==> config.mk <==
export PLATFORM = asap7
export DESIGN_NAME = calc_sched
export DESIGN_NICKNAME = d
export VERILOG_FILES = /design/src/rtl/calc_pkg.sv /design/src/rtl/cmd_fifo.sv /design/src/rtl/calc_sched.sv
export SDC_FILE = /design/constraint.sdc
export NUM_CORES = 1
export LEC_CHECK = 0
export BUFFER_PORTS_ARGS = -buffer_cell BUFx2_ASAP7_75t_R
export CAP_MARGIN = 15
export CELL_PAD_IN_SITES_DETAIL_PLACEMENT = 1
export CELL_PAD_IN_SITES_GLOBAL_PLACEMENT = 1
export CORE_MARGIN = 1.5
export CORE_UTILIZATION = 51
export CORNER = TC
export CTS_BUF_LIST = BUFx16f_ASAP7_75t_R
export CTS_CLUSTER_DIAMETER = 8
export DETAILED_ROUTE_END_ITERATION = 7
export PLACE_DENSITY = 0.92
export RECOVER_POWER = 25
export SKIP_CTS_REPAIR_TIMING = 1
export SYNTH_ARGS = -nofsm -noshare
export SYNTH_HDL_FRONTEND = slang
export SYNTH_SLANG_ARGS = --single-unit
==> constraint.sdc <==
# times in ps, capacitances in fF
create_clock -name clk -period 730 [get_ports clk]
set_input_delay 146 -clock clk [delete_from_list [all_inputs] [get_ports clk]]
set_output_delay 146 -clock clk [all_outputs]
set_load 2 [all_outputs]
==> src/rtl/calc_pkg.sv <==
// Shared widths, command record and scheduler state encoding for the calc result path.
package calc_pkg;

   localparam int DTYPE_W = 4;
   localparam int OP_W    = 5;
   localparam int SRC_W   = 16;
   localparam int CMD_W   = DTYPE_W + OP_W + 2 * SRC_W;

   typedef struct packed {
      logic [DTYPE_W-1:0] dtype;
      logic [OP_W-1:0]    operator;
      logic [SRC_W-1:0]   src1;
      logic [SRC_W-1:0]   src2;
   } cmd_t;

   // Encoding is visible on fsm_state: 0 idle, 1 issue, 2 wait for ALU, 3 wait for TX.
   typedef enum logic [1:0] {
      ST_IDLE     = 2'd0,
      ST_ISSUE    = 2'd1,
      ST_WAIT_ALU = 2'd2,
      ST_WAIT_TX  = 2'd3
   } state_t;

endpackage

==> src/rtl/cmd_fifo.sv <==
// Synchronous command FIFO; a push into a full FIFO is taken only when a pop
// happens in the same cycle.
module cmd_fifo #(
   parameter int DEPTH = 4,
   parameter int W     = 41
) (
   input  logic                     clk,
   input  logic                     n_rst,
   input  logic                     push,
   input  logic                     pop,
   input  logic [W-1:0]             din,
   output logic [W-1:0]             dout,
   output logic                     full,
   output logic                     empty,
   output logic [$clog2(DEPTH):0]   level
);

   localparam int AW = $clog2(DEPTH);
   localparam logic [AW:0] FULL_LVL = DEPTH[AW:0];

   logic [W-1:0]  mem [DEPTH];
   logic [AW-1:0] wr_ptr;
   logic [AW-1:0] rd_ptr;
   logic          do_push;
   logic          do_pop;

   assign empty   = (level == '0);
   assign full    = (level == FULL_LVL);
   assign do_pop  = pop && !empty;
   assign do_push = push && (!full || do_pop);
   assign dout    = mem[rd_ptr];

   // DEPTH is a power of two, so the pointers wrap by plain overflow.
   always_ff @(posedge clk or negedge n_rst) begin
      if (!n_rst) begin
         wr_ptr <= '0;
         rd_ptr <= '0;
         level  <= '0;
      end else begin
         if (do_push) wr_ptr <= wr_ptr + 1'b1;
         if (do_pop)  rd_ptr <= rd_ptr + 1'b1;
         case ({do_push, do_pop})
            2'b10:   level <= level + 1'b1;
            2'b01:   level <= level - 1'b1;
            default: level <= level;
         endcase
      end
   end

   always_ff @(posedge clk) begin
      if (do_push) mem[wr_ptr] <= din;
   end

endmodule

==> src/rtl/calc_sched.sv <==
// Command scheduler: queues parsed commands and feeds them one at a time to the
// ALU, waiting for the encoder to finish each result before the next issue.
module calc_sched
   import calc_pkg::*;
#(
   parameter int DEPTH   = 4,
   parameter int TIMEOUT = 1024
) (
   input  logic                     clk,
   input  logic                     n_rst,
   input  logic                     parser_done,
   input  logic [DTYPE_W-1:0]       dtype,
   input  logic [OP_W-1:0]          operator,
   input  logic [SRC_W-1:0]         src1,
   input  logic [SRC_W-1:0]         src2,
   input  logic                     alu_done,
   input  logic                     enc_done,
   output logic                     alu_start,
   output logic [DTYPE_W-1:0]       alu_dtype,
   output logic [OP_W-1:0]          alu_operator,
   output logic [SRC_W-1:0]         alu_src1,
   output logic [SRC_W-1:0]         alu_src2,
   output logic                     busy,
   output logic [$clog2(DEPTH):0]   fifo_level,
   output logic                     ovf,
   output logic                     tmo,
   output logic [7:0]               drop_cnt,
   output logic [1:0]               fsm_state
);

   // All strobes (parser_done, alu_done, enc_done, alu_start, ovf, tmo) are
   // single-cycle pulses with no back-pressure: a strobe arriving in a state
   // that does not expect it is ignored, never remembered.

   localparam int WD_W = $clog2(TIMEOUT + 1);
   localparam logic [WD_W-1:0] WD_LAST = WD_W'(TIMEOUT - 1);

   state_t          state;
   state_t          state_next;
   logic [WD_W-1:0] wd;
   cmd_t            cmd_in;
   cmd_t            head;
   logic            pop;
   logic            full;
   logic            empty;
   logic            drop;
   logic            expire;
   logic            load;

   assign cmd_in = '{dtype: dtype, operator: operator, src1: src1, src2: src2};
   assign pop    = (state == ST_ISSUE);
   assign drop   = parser_done && full && !pop;
   assign expire = (state == ST_WAIT_ALU) && (wd == WD_LAST) && !alu_done;
   // Fields are captured on entry to ISSUE so they are valid while alu_start is high.
   assign load   = (state == ST_IDLE) && !empty;

   cmd_fifo #(
      .DEPTH (DEPTH),
      .W     (CMD_W)
   ) u_fifo (
      .clk   (clk),
      .n_rst (n_rst),
      .push  (parser_done),
      .pop   (pop),
      .din   (cmd_in),
      .dout  (head),
      .full  (full),
      .empty (empty),
      .level (fifo_level)
   );

   always_ff @(posedge clk or negedge n_rst) begin
      if (!n_rst) state <= ST_IDLE;
      else        state <= state_next;
   end

   always_comb begin
      state_next = state;
      case (state)
         ST_IDLE:     if (!empty) state_next = ST_ISSUE;
         ST_ISSUE:    state_next = ST_WAIT_ALU;
         ST_WAIT_ALU: begin
            if (alu_done)    state_next = ST_WAIT_TX;
            else if (expire) state_next = ST_IDLE;
         end
         ST_WAIT_TX:  if (enc_done) state_next = ST_IDLE;
         default:     state_next = ST_IDLE;
      endcase
   end

   always_comb begin
      alu_start = 1'b0;
      busy      = 1'b0;
      tmo       = 1'b0;
      fsm_state = state;
      if (state == ST_ISSUE) alu_start = 1'b1;
      if (state != ST_IDLE)  busy      = 1'b1;
      if (expire)            tmo       = 1'b1;
   end

   // Watchdog runs only while waiting for the ALU and restarts from zero on every exit.
   always_ff @(posedge clk or negedge n_rst) begin
      if (!n_rst) begin
         wd <= '0;
      end else if (state == ST_WAIT_ALU && !alu_done && !expire) begin
         wd <= wd + 1'b1;
      end else begin
         wd <= '0;
      end
   end

   always_ff @(posedge clk or negedge n_rst) begin
      if (!n_rst) begin
         alu_dtype    <= '0;
         alu_operator <= '0;
         alu_src1     <= '0;
         alu_src2     <= '0;
      end else if (load) begin
         alu_dtype    <= head.dtype;
         alu_operator <= head.operator;
         alu_src1     <= head.src1;
         alu_src2     <= head.src2;
      end
   end

   always_ff @(posedge clk or negedge n_rst) begin
      if (!n_rst) begin
         ovf      <= 1'b0;
         drop_cnt <= '0;
      end else begin
         ovf <= drop;
         if (drop && drop_cnt != 8'hFF) drop_cnt <= drop_cnt + 1'b1;
      end
   end

endmodule

==> asap7_excerpts/config.mk <==
# Excerpt of asap7/config.mk
# A value set with ?= is a default, which the design's own settings replace.
export DONT_USE_CELLS          = *x1p*_ASAP7* *xp*_ASAP7*
export DONT_USE_CELLS          += SDF* ICG*
export PLACE_DENSITY ?= 0.60
export MIN_ROUTING_LAYER       ?= M2
export MIN_CLK_ROUTING_LAYER   ?= M4
export MAX_ROUTING_LAYER       ?= M7
==> asap7_excerpts/tech.lef <==
# Excerpt of asap7/lef/asap7_tech_1x_201209.lef
LAYER M1
  TYPE ROUTING ;
  DIRECTION VERTICAL ;
  PITCH 0.036 ;
  WIDTH 0.018 ;
END M1
LAYER M2
  TYPE ROUTING ;
  DIRECTION HORIZONTAL ;
  WIDTH 0.018 ;
  PITCH 0.045 0.036 ;
END M2
LAYER M3
  TYPE ROUTING ;
  DIRECTION VERTICAL ;
  PITCH 0.036 ;
  WIDTH 0.018 ;
END M3
LAYER M4
  TYPE ROUTING ;
  DIRECTION HORIZONTAL ;
  PITCH 0.048 ;
  WIDTH 0.024 ;
END M4
LAYER M5
  TYPE ROUTING ;
  DIRECTION VERTICAL ;
  PITCH 0.048 ;
  WIDTH 0.024 ;
END M5
LAYER M6
  TYPE ROUTING ;
  DIRECTION HORIZONTAL ;
  PITCH 0.064 ;
  WIDTH 0.032 ;
END M6
LAYER M7
  TYPE ROUTING ;
  DIRECTION VERTICAL ;
  PITCH 0.064 ;
  WIDTH 0.032 ;
  TYPE ROUTING ;
  DIRECTION VERTICAL ;
END M7
# Excerpt of asap7/lef/asap7sc7p5t_28_R_1x_220121a.lef
SITE asap7sc7p5t
  CLASS CORE ;
  SIZE 0.054 BY 0.270 ;
END asap7sc7p5t
==> asap7_excerpts/setRC.tcl <==
# Excerpt of asap7/setRC.tcl
# kohm/um and fF/um, for estimates until the routed wires are extracted.
set_layer_rc -layer M2 -resistance 4.62311E-02 -capacitance 1.84542E-01
set_layer_rc -layer M3 -resistance 3.63251E-02 -capacitance 1.53955E-01
set_layer_rc -layer M4 -resistance 2.03083E-02 -capacitance 1.89434E-01
set_layer_rc -layer M5 -resistance 1.93005E-02 -capacitance 1.71593E-01
set_layer_rc -layer M6 -resistance 1.18619E-02 -capacitance 1.76146E-01
set_layer_rc -layer M7 -resistance 1.25311E-02 -capacitance 1.47030E-01
set_wire_rc -signal -resistance 3.23151E-02 -capacitance 1.73323E-01
set_wire_rc -clock -resistance 5.13971E-02 -capacitance 1.44549E-01
==> asap7_excerpts/cells.lib <==
/* An excerpt, not the whole library; the values are those that the flow read. It holds, for a
   selection of cell families, the type with the most total area after synthesis of the first run.
   It also covers part of the worst setup path after synthesis of the first run. Delay tables are
   given for some arcs of that path, cut to the rows and columns near its slews and loads. All files
   have the units and conditions of the first. Other cells, attributes and tables are omitted. */
/* asap7/lib/NLDM/asap7sc7p5t_AO_RVT_TT_nldm_211120.lib.gz */
library (asap7sc7p5t_AO_RVT_TT_nldm_211120) {
  delay_model : table_lookup;
  capacitive_load_unit (1,ff);
  leakage_power_unit : "1pW";
  time_unit : "1ps";
  voltage_unit : "1V";
  nom_temperature : 25;
  nom_voltage : 0.7;
  operating_conditions (PVT_0P7V_25C) {
    process : 1;
    temperature : 25;
    voltage : 0.7;
  }
  cell (AO21x1_ASAP7_75t_R) {
    area : 0.08748;
    leakage_power () {
      value : 121.333;
    }
    pin (Y) {
      direction : output;
      function : "(A1 * A2) + (B)";
    }
    pin (A1) {
      direction : input;
      capacitance : 0.556025;
    }
    pin (A2) {
      direction : input;
      capacitance : 0.57002;
    }
    pin (B) {
      direction : input;
      capacitance : 0.570737;
    }
  }
}
/* asap7/lib/NLDM/asap7sc7p5t_INVBUF_RVT_TT_nldm_220122.lib.gz */
library (asap7sc7p5t_INVBUF_RVT_TT_nldm_211120) {
  cell (INVx1_ASAP7_75t_R) {
    area : 0.04374;
    leakage_power () {
      value : 51.1588;
    }
    pin (Y) {
      direction : output;
      function : "!A";
    }
    pin (A) {
      direction : input;
      capacitance : 0.619928;
    }
  }
}
/* asap7/lib/NLDM/asap7sc7p5t_OA_RVT_TT_nldm_211120.lib.gz */
library (asap7sc7p5t_OA_RVT_TT_nldm_211120) {
  cell (OA211x2_ASAP7_75t_R) {
    area : 0.11664;
    leakage_power () {
      value : 158.446;
    }
    pin (Y) {
      direction : output;
      function : "(A1 * B * C) + (A2 * B * C)";
    }
    pin (A1) {
      direction : input;
      capacitance : 0.488092;
    }
    pin (A2) {
      direction : input;
      capacitance : 0.516908;
    }
    pin (B) {
      direction : input;
      capacitance : 0.393812;
    }
    pin (C) {
      direction : input;
      capacitance : 0.404454;
    }
  }
}
/* asap7/lib/NLDM/asap7sc7p5t_SEQ_RVT_TT_nldm_220123.lib */
library (asap7sc7p5t_SEQ_RVT_TT_nldm_220123) {
  lu_table_template (delay_template_7x7) {
    variable_1 : input_net_transition;
    variable_2 : total_output_net_capacitance;
  }
  cell (DFFASRHQNx1_ASAP7_75t_R) {
    area : 0.37908;
    pin (QN) {
      direction : output;
      function : "IQN";
      timing () {
        related_pin : "CLK";
        timing_sense : non_unate;
        timing_type : rising_edge;
        cell_fall (delay_template_7x7) {
          index_1 ("5, 10, 20");
          index_2 ("1.44, 2.88, 5.76, 11.52");
          values ( \
            "58.133, 67.2161, 80.6453, 102.26", \
            "59.8579, 68.9454, 82.3745, 103.994", \
            "63.2169, 72.3062, 85.7377, 107.359" \
          );
        }
      }
    }
    pin (CLK) {
      direction : input;
      capacitance : 0.462899;
    }
    pin (D) {
      direction : input;
      capacitance : 0.561679;
    }
    pin (RESETN) {
      direction : input;
      capacitance : 0.73979;
    }
    pin (SETN) {
      direction : input;
      capacitance : 1.07945;
    }
    ff (IQN,IQNN) {
      clear : "!SETN";
      clocked_on : "CLK";
      next_state : "!D";
      preset : "!RESETN";
    }
  }
  cell (DFFHQNx1_ASAP7_75t_R) {
    area : 0.2916;
    leakage_power () {
      value : 229.737;
    }
    pin (QN) {
      direction : output;
      function : "IQN";
    }
    pin (CLK) {
      direction : input;
      capacitance : 0.474736;
    }
    pin (D) {
      direction : input;
      capacitance : 0.558822;
    }
    ff (IQN,IQNN) {
      clocked_on : "CLK";
      next_state : "!D";
    }
  }
}
/* asap7/lib/NLDM/asap7sc7p5t_SIMPLE_RVT_TT_nldm_211120.lib.gz */
library (asap7sc7p5t_SIMPLE_RVT_TT_nldm_211120) {
  lu_table_template (delay_template_7x7_x1) {
    variable_1 : input_net_transition;
    variable_2 : total_output_net_capacitance;
  }
  cell (AND3x1_ASAP7_75t_R) {
    area : 0.08748;
    leakage_power () {
      value : 100.76;
    }
    pin (Y) {
      direction : output;
      function : "(A * B * C)";
    }
    pin (A) {
      direction : input;
      capacitance : 0.589755;
    }
    pin (B) {
      direction : input;
      capacitance : 0.553015;
    }
    pin (C) {
      direction : input;
      capacitance : 0.55229;
    }
  }
  cell (NOR3x1_ASAP7_75t_R) {
    area : 0.16038;
    pin (Y) {
      direction : output;
      function : "(!A * !B * !C)";
      timing () {
        related_pin : "C";
        timing_sense : negative_unate;
        timing_type : combinational;
        cell_rise (delay_template_7x7_x1) {
          index_1 ("10, 20");
          index_2 ("0.72, 1.44, 2.88");
          values ( \
            "13.4877, 16.3987, 22.1315", \
            "15.7965, 18.8082, 24.5645" \
          );
        }
      }
    }
    pin (A) {
      direction : input;
      capacitance : 1.31584;
    }
    pin (B) {
      direction : input;
      capacitance : 1.27821;
    }
    pin (C) {
      direction : input;
      capacitance : 1.2352;
    }
  }
  cell (OR2x2_ASAP7_75t_R) {
    area : 0.08748;
    pin (Y) {
      direction : output;
      function : "(A) + (B)";
      timing () {
        related_pin : "A";
        timing_sense : positive_unate;
        timing_type : combinational;
        cell_fall (delay_template_7x7_x1) {
          index_1 ("10, 20, 40");
          index_2 ("1.44, 2.88");
          values ( \
            "24.6665, 28.09", \
            "27.2694, 30.695", \
            "31.9169, 35.3714" \
          );
        }
      }
    }
    pin (A) {
      direction : input;
      capacitance : 0.506717;
    }
    pin (B) {
      direction : input;
      capacitance : 0.520764;
    }
  }
  cell (OR5x2_ASAP7_75t_R) {
    area : 0.13122;
    pin (Y) {
      direction : output;
      function : "(A) + (B) + (C) + (D) + (E)";
      timing () {
        related_pin : "E";
        timing_sense : positive_unate;
        timing_type : combinational;
        cell_fall (delay_template_7x7_x1) {
          index_1 ("20, 40");
          index_2 ("2.88, 5.76");
          values ( \
            "63.9458, 72.0557", \
            "67.1286, 75.253" \
          );
        }
      }
    }
    pin (A) {
      direction : input;
      capacitance : 0.517105;
    }
    pin (B) {
      direction : input;
      capacitance : 0.469478;
    }
    pin (C) {
      direction : input;
      capacitance : 0.467634;
    }
    pin (D) {
      direction : input;
      capacitance : 0.469152;
    }
    pin (E) {
      direction : input;
      capacitance : 0.506193;
    }
  }
}
# Yosys cells after proc, flatten, opt, wreduce, memory -nomap -nowiden
# Memories as Yosys holds them, arrays and structs flattened. A register that Yosys moved wholly into a read port is not among the register bits.
# Index checks and enable logic that the tools add are counted.
# Widths: inputs -> output; s select.
# classes
n_reduce_logical	22
shifts	0
n_lt_le_gt_ge	0
n_bitwise	0
muxes	12
n_eq_ne	11
mul	0
div_mod_pow	0
n_addsub	6
# ops
op	n
$add 11x1->11 const B	1
$eq 11x10->1 const B	1
$mux 11	1
$logic_and 1x1->1	10
$add 8x1->8 const B	1
$mux 2	4
$ne 8x8->1 const B	1
$pmux 2 s4	1
$eq 2x2->1 const B	3
$logic_not 1->1	6
$pmux 3 s2	1
$mux 1	5
$add 2x1->2 const B	2
$eq 2x1->1 const B	2
$ne 2x2->1 const B	2
$reduce_bool 2->1	2
$add 3x1->3 const B	1
$eq 3x3->1 const B	1
$logic_not 3->1	1
$ne 3x3->1 const B	1
$reduce_and 3->1	1
$sub 3x1->3 const B	1
$logic_not 2->1	1
$logic_or 1x1->1	1
# word_totals
ff_bits	29
output_inout_bits	58
elab_cells	59
ramBits	164
input_bits	46
latch_bits	0
n_memories	1
mem_bits_ro	0
# memory_table
memory	depth	width	read_ports	rd_clocked_by_memory_dff	write_ports	line_no	source
u_fifo.mem	4	41	1	1	1	cmd_fifo.sv:21	logic [W-1:0] mem [DEPTH];

# Longest topological paths before layout
# Gate-level depths: netlist of the first run.
# depth
word_depth	7
mapped_depth	7
mapped_depth_nobuf	5

# Cells and area by module
# From an unflattened synthesis of the first run, not the netlist that was laid out.
# hier_totals
cells_unflattened	1188
hier_area_um2	159.257
# by_module_without_submodules
mod	n_inst	cells_each	area_per_inst_um2	seq_area_each_um2
cmd_fifo	1	913	118.200	50.476
calc_sched	1	275	41.057	23.882

# Worst setup path before layout of the first run
# Ideal clock, no wire load.
# synth_timing
kind	reg2out
start	register wd[0]
end	output tmo
path_buffers	0
stages_incl_launch_ff	5
arrival_ps	243.3
path_slack_ps	340.7
required_time_ps	584.0
path_cell_list	DFFASRHQNx1 OR4x2 OR5x2 OR2x2 NOR3x1
# synth_via
elab_chain_cells	4
# synth_lines
element	line_no	source
start, declared	calc_sched.sv:40	logic [WD_W-1:0] wd;
start signal, assigned	calc_sched.sv:106	wd <= wd + 1'b1;
$eq 11x10->1	calc_sched.sv:53	assign expire = (state == ST_WAIT_ALU) && (wd == WD_LAST) && !alu_done;
$logic_and 1x1->1 (2 in a row)	calc_sched.sv:53	
$mux 1	calc_sched.sv:98	if (expire) tmo = 1'b1;
end, declared	calc_sched.sv:26	output logic tmo,
# No other way between the ends.

# Use of the excerpt's cells after synthesis of the first run
# synth_cells_by_type
cell_type	n	total_area_um2
DFFHQNx1	164	47.822
DFFASRHQNx1	70	26.536
AND3x1	136	11.897
AO21x1	117	10.235
OA211x2	87	10.148
INVx1	227	9.929
OR2x2	4	0.350
NOR3x1	1	0.160
OR5x2	1	0.131
other types (27)	419	38.652
total	1226	155.860

# Worst setup path after synthesis of the first run, arc by arc
# Ideal clock, no wire load.
# synth_path_start
kind	reg2out
launch_clk_at_ps	0.0
# synth_arcs
cell_type	arc	edges	input_transition_ps	load_cap_fF	cell_delay_ps
DFFASRHQNx1	CLK to QN	rise to fall	0.0	3.67	69.2
OR4x2	A to Y	fall to fall	43.2	3.52	56.4
OR5x2	E to Y	fall to fall	24.9	4.07	68.1
OR2x2	A to Y	fall to fall	30.0	1.75	30.3
NOR3x1	C to Y	fall to rise	12.6	2.00	19.2
# synth_path_end
arrival_ps	243.3
required_time_ps	584.0
path_slack_ps	340.7

==> impl_results.md, run 1 <==
- Status: finished with violations
- Failing checks: max-capacitance violations, max-slew violations
- Worst EP arrival: 679 ps
- Distinct cells, synth: 36
- Worst EP required: 779 ps
- Cell Area, Synth: 156 µm²
- CTS buffer count: 16
- Hold EP: drop_cnt[7]
- GPL Wtd Cong: 0.550
- Top Ports: 104
- Routed M2 length: 1260 µm
- Fin crit share: 86.3%
- HPWL Detailed: 2200 µm
- Syn Inst Count: 1226
- Fill cell count: 2163
- Ratio of cells with drive above 1 in the final layout: 26.1%
- Clk slew on worst S/H paths: 16 ps
- Leakage power: 136 nW
- Gr usage total: 9.80%
- N_diodes: 0
- Max Clk Rate: 1590 MHz
- Die ar.: 419 µm²
- Via count: 11000
- Most frequent cells in the layout: INVx1 (233), DFFHQNx1 (164), AND3x1 (136)
- HP Start: drop_cnt[7]
- Skew-Pair Late Insertion Delay: 71 ps
- Antenna-violating nets left: 0
- Post-synthesis register bit count: 234
- Setup TNS: 0 ps
- Worst vdd ir: 0.00484 V
- M3 wire len: 1740 µm
- Seq/Total Area, Yosys: 47.7%
- Reg2reg setup slack: 100 ps
- Number of max-cap violations: 1
- WHS Path Cells: 1
- Reg2reg path depth: 4
- Non-Filler Instances: 1479
- RR Startpoint: u_fifo.rd_ptr[0]
- Final wirelength: 3440 µm
- DR pass1 iterations: 6
- Cell area after layout: 172 µm²
- Initial DRC count: 291
- Die Width: 20.5 µm
- M4 routed WL: 373 µm
- Final setup violation count: 0
- Core area: 301 µm²
- Clk_skew: 7.97 ps
- TritonCTS Sinks: 234
- Largest net degree at the start of global routing: 164
- Starting Density: 51.7%
- Post-DP Area: 165 µm²
- Drc violations: 0
- RSZ-0062 raised after global routing: false
- Worst-margin pin slew: 948 ps
- Inst Count DP: 1451
- Vias per inst: 7.43
- GR Overflow Total: 0
- Net count, final: 1387
- Power Density: 11200 mW/mm²
- Synthesized area per cell: 0.127 µm²
- H-tree depth: 1
- Worst setup EP type: flop
- Critical-path maximum fanout: 163
- Std cell rows: 64
- Top FF cell, synth: DFFHQNx1
- Root buf cell: BUFx16f
- Commonest non-fill, non-tap cell in the layout: INVx1
- Ys Warns: 1
- WL per Instance: 2.33 µm
- Global-route wire length before repair: 5370 µm
- CTS tree: built
- Endpoints failing hold: 0
- Startpoint types: flop
- Clk buf depth: 3
- WS Path Type: reg -> reg
- Area growth, synth to finish: 10.1%
- PortBufs: 103
- Fraction of registers with async set/reset: 29.9%
- Fin crit period: 630 ps
- R2r endpoint: alu_src1[4]
- Vias in the first global route: 10300
- Final slew viol count: 164
- Die extent in y: 20.5 µm
- Max-Slew Margin vs Limit: -196%
- Worst hold path class: reg -> reg
-- worst max path at each step --
| stage | startpoint | end | slack (ps) |
|---|---|---|---|
| 6_report | u_fifo.rd_ptr[0] | alu_src1[4] | 100 |
| 5_1_grt | u_fifo.rd_ptr[0] | alu_src2[3] | 164 |
| 4_1_cts | wd[0] | tmo | 230 |
| 3_5_place_dp | parser_done | u_fifo.mem[3][5] | 254 |
| 3_3_place_gp | parser_done | u_fifo.mem[3][2] | 259 |
| 2_1_floorplan | wd[0] | tmo | 341 |
-- power breakdown --
part           switching [W]  internal (W)  total, W
logic               0.000403      0.000442  0.000845
clock network       0.000149      0.000169  0.000319
registers          0.0000881      0.000678  0.000766
-- critical path: stages (launching register included) --
cell	delay, ps
DFFASRHQNx1	55
BUFx2	182
OA211x2	114
OR3x1	25
OA21x2	22
-- cell usage after synthesis, types with 8 or more instances --
library cell  instances  area [µm²]
OA211x2              87        10.1
DFFHQNx1            164        47.8
NAND2x1              90        7.87
AND3x1              136        11.9
OR3x1                92        8.05
BUFx3                 8       0.700
BUFx2                80        5.83
DFFASRHQNx1          70        26.5
INVx1               227        9.93
AO21x1              117        10.2
OA21x2               89        9.08
AO21x2                8       0.816
-- layout make-up --
| type | count | area, µm² | area share, % |
|---|---|---|---|
| clock buffers | 17 | 5.45 | 3.18 |
| clock inverters | 11 | 1.60 | 0.934 |
| inverters | 230 | 10.1 | 5.86 |
| multi-input cells | 671 | 64.5 | 37.6 |
| flip-flops and latches | 234 | 74.4 | 43.3 |
| well taps | 128 | 3.73 | 2.17 |
| tie cells | 70 | 3.06 | 1.78 |
| repair buffers | 118 | 8.85 | 5.16 |
-- layer usage --
| metal | GRT usage (%) | share of wire, % | vias up |
|---|---|---|---|
| M1 | - | - | 4187 |
| M3 | 21.2 | 51 | 678 |
| M5 | 1.42 | 2.1 | 0 |
| M7 | 0 | 0 | - |
| M2 | 22.7 | 37 | 6047 |
| M6 | 0 | 0 | 0 |
| M4 | 2.09 | 11 | 77 |
-- flip-flops by register name, indices dropped and copies added (netlist names) --
name / count
alu_operator: 5
wd: 11
alu_src1: 16
u_fifo.level: 3
ovf: 1
alu_src2: 16
alu_dtype: 4
u_fifo.wr_ptr: 2
fsm_state: 2
u_fifo.rd_ptr: 2
u_fifo.mem: 164
drop_cnt: 8
-- per-stage QoR --
stage | util [%] | power (W) | hold slack, ps | worst slack [ps]
global route | 57.0 | 0.00198 | 65.6 | 164
CTS | 57.0 | 0.00189 | 62.9 | 230
detailed placement | 54.7 | 0.00158 | 63.1 | 254
floorplan | - | 0.00146 | 58.8 | 341
finish | 57.0 | 0.00193 | 62.6 | 100
global placement | 54.7 | 0.00156 | 62.5 | 259
-- logic make-up (layout without fill, tap and decap cells) --
logic type | after synthesis | after routing | synth area share [%]
DFF | 234 | 234 | 47.7
xor gates and xnor gates | 10 | 10 | 1.03
buffers and inverters | 320 | 376 | 10.9
and+or+nand+nor | 345 | 345 | 19.6
other | 1 | 70 | 0.0281
AOI/OAI and AO/OA | 316 | 316 | 20.8
Note: power is estimated with default switching activity, not from simulation.
==> run 2: changes to the inputs <==
--- a/config.mk
+++ b/config.mk
@@ -5,12 +5,13 @@
 export SDC_FILE = /design/constraint.sdc
 export NUM_CORES = 1
 export LEC_CHECK = 0
+export ABC_AREA = 1
 export BUFFER_PORTS_ARGS = -buffer_cell BUFx2_ASAP7_75t_R
 export CAP_MARGIN = 15
 export CELL_PAD_IN_SITES_DETAIL_PLACEMENT = 1
 export CELL_PAD_IN_SITES_GLOBAL_PLACEMENT = 1
 export CORE_MARGIN = 1.5
-export CORE_UTILIZATION = 51
+export CORE_UTILIZATION = 52
 export CORNER = TC
 export CTS_BUF_LIST = BUFx16f_ASAP7_75t_R
 export CTS_CLUSTER_DIAMETER = 8
==> run 2 against run 1 <==
  * Fmax up 30%
  * The flow now finishes without violations
  * Worst setup slack improved by 150 ps
  * Final cell count fell by 7.5%
  * Wire length fell by 17%
  * Clock-buffer cell count increased by 1
  * Area after synthesis grew 0.96%
  * Combinational power grew 2%
  * Register-to-register slack better by 150 ps
  * Die area is 0.84% lower
==> impl_results.md, run 2 <==
- M3 usage: 17.8% (-3.3 points)
- FF+latch area: 74.4 µm² (unchanged)
- RSZ-0062 raised after global routing: false
- Worst EP required: 584 ps (-195 ps)
- Gr usage total: 8.32% (-1.5 points)
- Power Density: 11700 mW/mm² (+4.1%)
- Area occupied by multi-input gates: 72.4 µm² (+12%)
- Inst Count DP: 1340 (-7.6%)
- Cell Area, Synth: 157 µm² (+0.96%)
- WL per Instance: 2.09 µm (-10%)
- Vias in the first global route: 9455 (-8.2%)
- Net count, final: 1278 (-7.9%)
- Top post-synthesis cells by area: DFFHQNx1 (30%), DFFASRHQNx1 (17%), OAI21x1 (13%)
- RR Startpoint: u_fifo.level[1]
- Startpoint types: flop
- TritonCTS Sinks: 234 (unchanged)
- Leakage power: 131 nW (-3.5%)
- N_diodes: 0 (unchanged)
- Non-Filler Instances: 1368 (-7.5%)
- Ys Warns: 1 (unchanged)
- Worst-margin pin slew: 228 ps (-720 ps)
- Starting Density: 53.4% (+1.7 points)
- Worst setup startpoint: wd[0]
- M2 usage in global routing: 18.8% (-3.9 points)
- PortBufs: 103 (unchanged)
- HPWL Detailed: 1900 µm (-14%)
- GPL Wtd Cong: 0.529 (-3.8%)
- DR pass1 iterations: 4 (-2)
- Cell with the most instances after synthesis: NAND2x1
- Max-Slew Margin vs Limit: 28.8% (+220 points)
- Slowest CP cell: DFFASRHQNx1
- Largest register FFs: 164 (unchanged)
- Die Width: 20.4 µm (-0.42%)
- CP most frequent cell: NOR2x1
- Ratio of cells with drive above 1 in the final layout: 20.2% (-5.8 points)
- Fill cell count: 2050 (-5.2%)
- Die ar.: 416 µm² (-0.84%)
- Worst setup EP type: primary output
- Drc violations: 0 (unchanged)
- Endpoints failing hold: 0 (unchanged)
- CP max stage delay: 73 ps (-108 ps)
- Min Hold Slack: 50.4 ps (-12.1 ps)
- Largest regs: u_fifo.mem (164), alu_src1 (16), alu_src2 (16)
- Top cell type by total area after synthesis: DFFHQNx1
- GRT busiest layer: M2
- Commonest non-fill, non-tap cell in the layout: NAND2x1
- Syn Inst Count: 1101 (-10%)
- Clk buf depth: 3 (unchanged)
- Seq/Total Area, Yosys: 47.3% (-0.46 points)
- Largest reg by FF count: u_fifo.mem
- Skew-Pair Late Insertion Delay: 68 ps (-3 ps)
- Distinct cells, synth: 29 (-19%)
- GR Overflow Total: 0 (unchanged)
- Crit path cell chain: NOR2x1 > NAND2x1 > NOR2x1 > NAND3x1 > INVx1 > BUFx2
- WS Path Type: reg -> out
- Area growth, synth to finish: 9.36%
- Final slew viol count: 0 (-100%)
- Worst vdd ir: 0.00358 V (-26%)
- Finished Core Util: 58.4% (+1.4 points)
- H-tree depth: 1 (unchanged)
- Std cell rows: 63 (-1.6%)
- Worst EP arrival: 337 ps (-342 ps)
- Fin crit period: 483 ps (-147 ps)
- Initial DRC count: 162 (-44%)
- Number of max-cap violations: 0 (-1)
- Top Ports: 104 (unchanged)
- Post-synthesis register bit count: 234 (unchanged)
- Via count: 9638 (-12%)
- HP Start: u_fifo.mem[1][5]
- Grt M4 use: 2.06% (-0.025 points)
- Core area: 295 µm² (-2.2%)
- Status: complete, no violations
- Critical-path maximum fanout: 7 (-96%)
- CTS buffer count: 16 (unchanged)
- Clk slew on worst S/H paths: 15 ps (about the same)
- Root buf cell: BUFx16f
- Synthesized area per cell: 0.143 µm² (+12%)
- Clk_skew: 5.83 ps (-2.14 ps)
- Die extent in y: 20.4 µm (-0.42%)
- Fraction of registers with async set/reset: 29.9% (unchanged)
- Largest net degree at the start of global routing: 83 (-49%)
- Global-route wire length before repair: 4610 µm (-14%)
- Synth top cells by count: NAND2x1 (180), OAI21x1 (171), DFFHQNx1 (164)
- Fin crit share: 66.2% (-20 points)
- Antenna-violating nets left: 0 (unchanged)
- Top FF cell, synth: DFFHQNx1
- Final setup violation count: 0 (unchanged)
- Top cell type's share of synthesized area: 30.4% (-0.29 points)
- CTS tree: built
- Max Clk Rate: 2070 MHz (+30%)
- Worst hold path class: reg -> reg
- Setup TNS: 0 ps (unchanged)
- Most frequent cells in the layout: NAND2x1 (181), OAI21x1 (171), DFFHQNx1 (164)
- Vias per inst: 7.05 (-5.2%)
- Final wirelength: 2870 µm (-17%)
-- run 2: metrics by stage --
step           cell area (µm²)  setup WS [ps]  total power, W
3_5_place_dp               166            256         0.00171
3_3_place_gp               166            263         0.00169
4_1_cts                    172            243         0.00203
5_1_grt                    172            234         0.00209
6_report                   172            247         0.00201
2_1_floorplan              160            328         0.00160
-- run 2: final timing paths --
kind,slack (ps),to,cells after the start
setup / recovery,247,tmo,6
hold / removal,50,u_fifo.mem[1][5],1
setup reg to reg,248,u_fifo.mem[1][12],8
hold reg to reg,50,u_fifo.mem[1][5],1
max in group asynchronous,474,alu_src2[7],2
min in group asynchronous,104,wd[1],1
-- run 2: logic make-up (layout without fill, tap and decap cells) --
group           count (synthesis)  after routing  share of synthesized area, %
xor+xnor                       13             13                          1.32
buf+inv                       142            214                          6.68
flops                         234            234                          47.3
simple gates                  317            317                          18.3
other cells                     1             70                        0.0278
compound gates                394            394                          26.5
-- run 2: power by group --
part | internal, W | total (W) | switching [W]
registers | 0.000700 | 0.000828 | 0.000128
clock network | 0.000177 | 0.000322 | 0.000145
logic | 0.000395 | 0.000863 | 0.000468
-- run 2: cell type report --
type | count | share of cell area (%)
repair buffers | 113 | 5.06
flip-flops and latches | 234 | 43.2
well taps | 126 | 2.14
tie cells | 70 | 1.78
inverters | 73 | 1.91
clock buffers | 18 | 3.36
clock inverters | 10 | 0.491
multi-input cells | 724 | 42.1
-- run 2: worst max-delay path: cells and delay by family, from the launching register on --
| kind | cells | cell delay (ps) |
|---|---|---|
| buffers and inverters | 2 | 40 |
| AND/OR/NAND/NOR | 4 | 155 |
| flip-flops | 1 | 73 |
-- run 2: layer usage --
| metal | up-vias | routed length, µm | share of wire (%) |
|---|---|---|---|
| M3 | 315 | 1440 | 50 |
| M5 | 2 | 84 | 2.9 |
| M6 | 0 | 0 | 0 |
| M4 | 68 | 195 | 6.8 |
| M2 | 5478 | 1140 | 40 |
| M7 | - | 0 | 0 |
| M1 | 3775 | - | - |
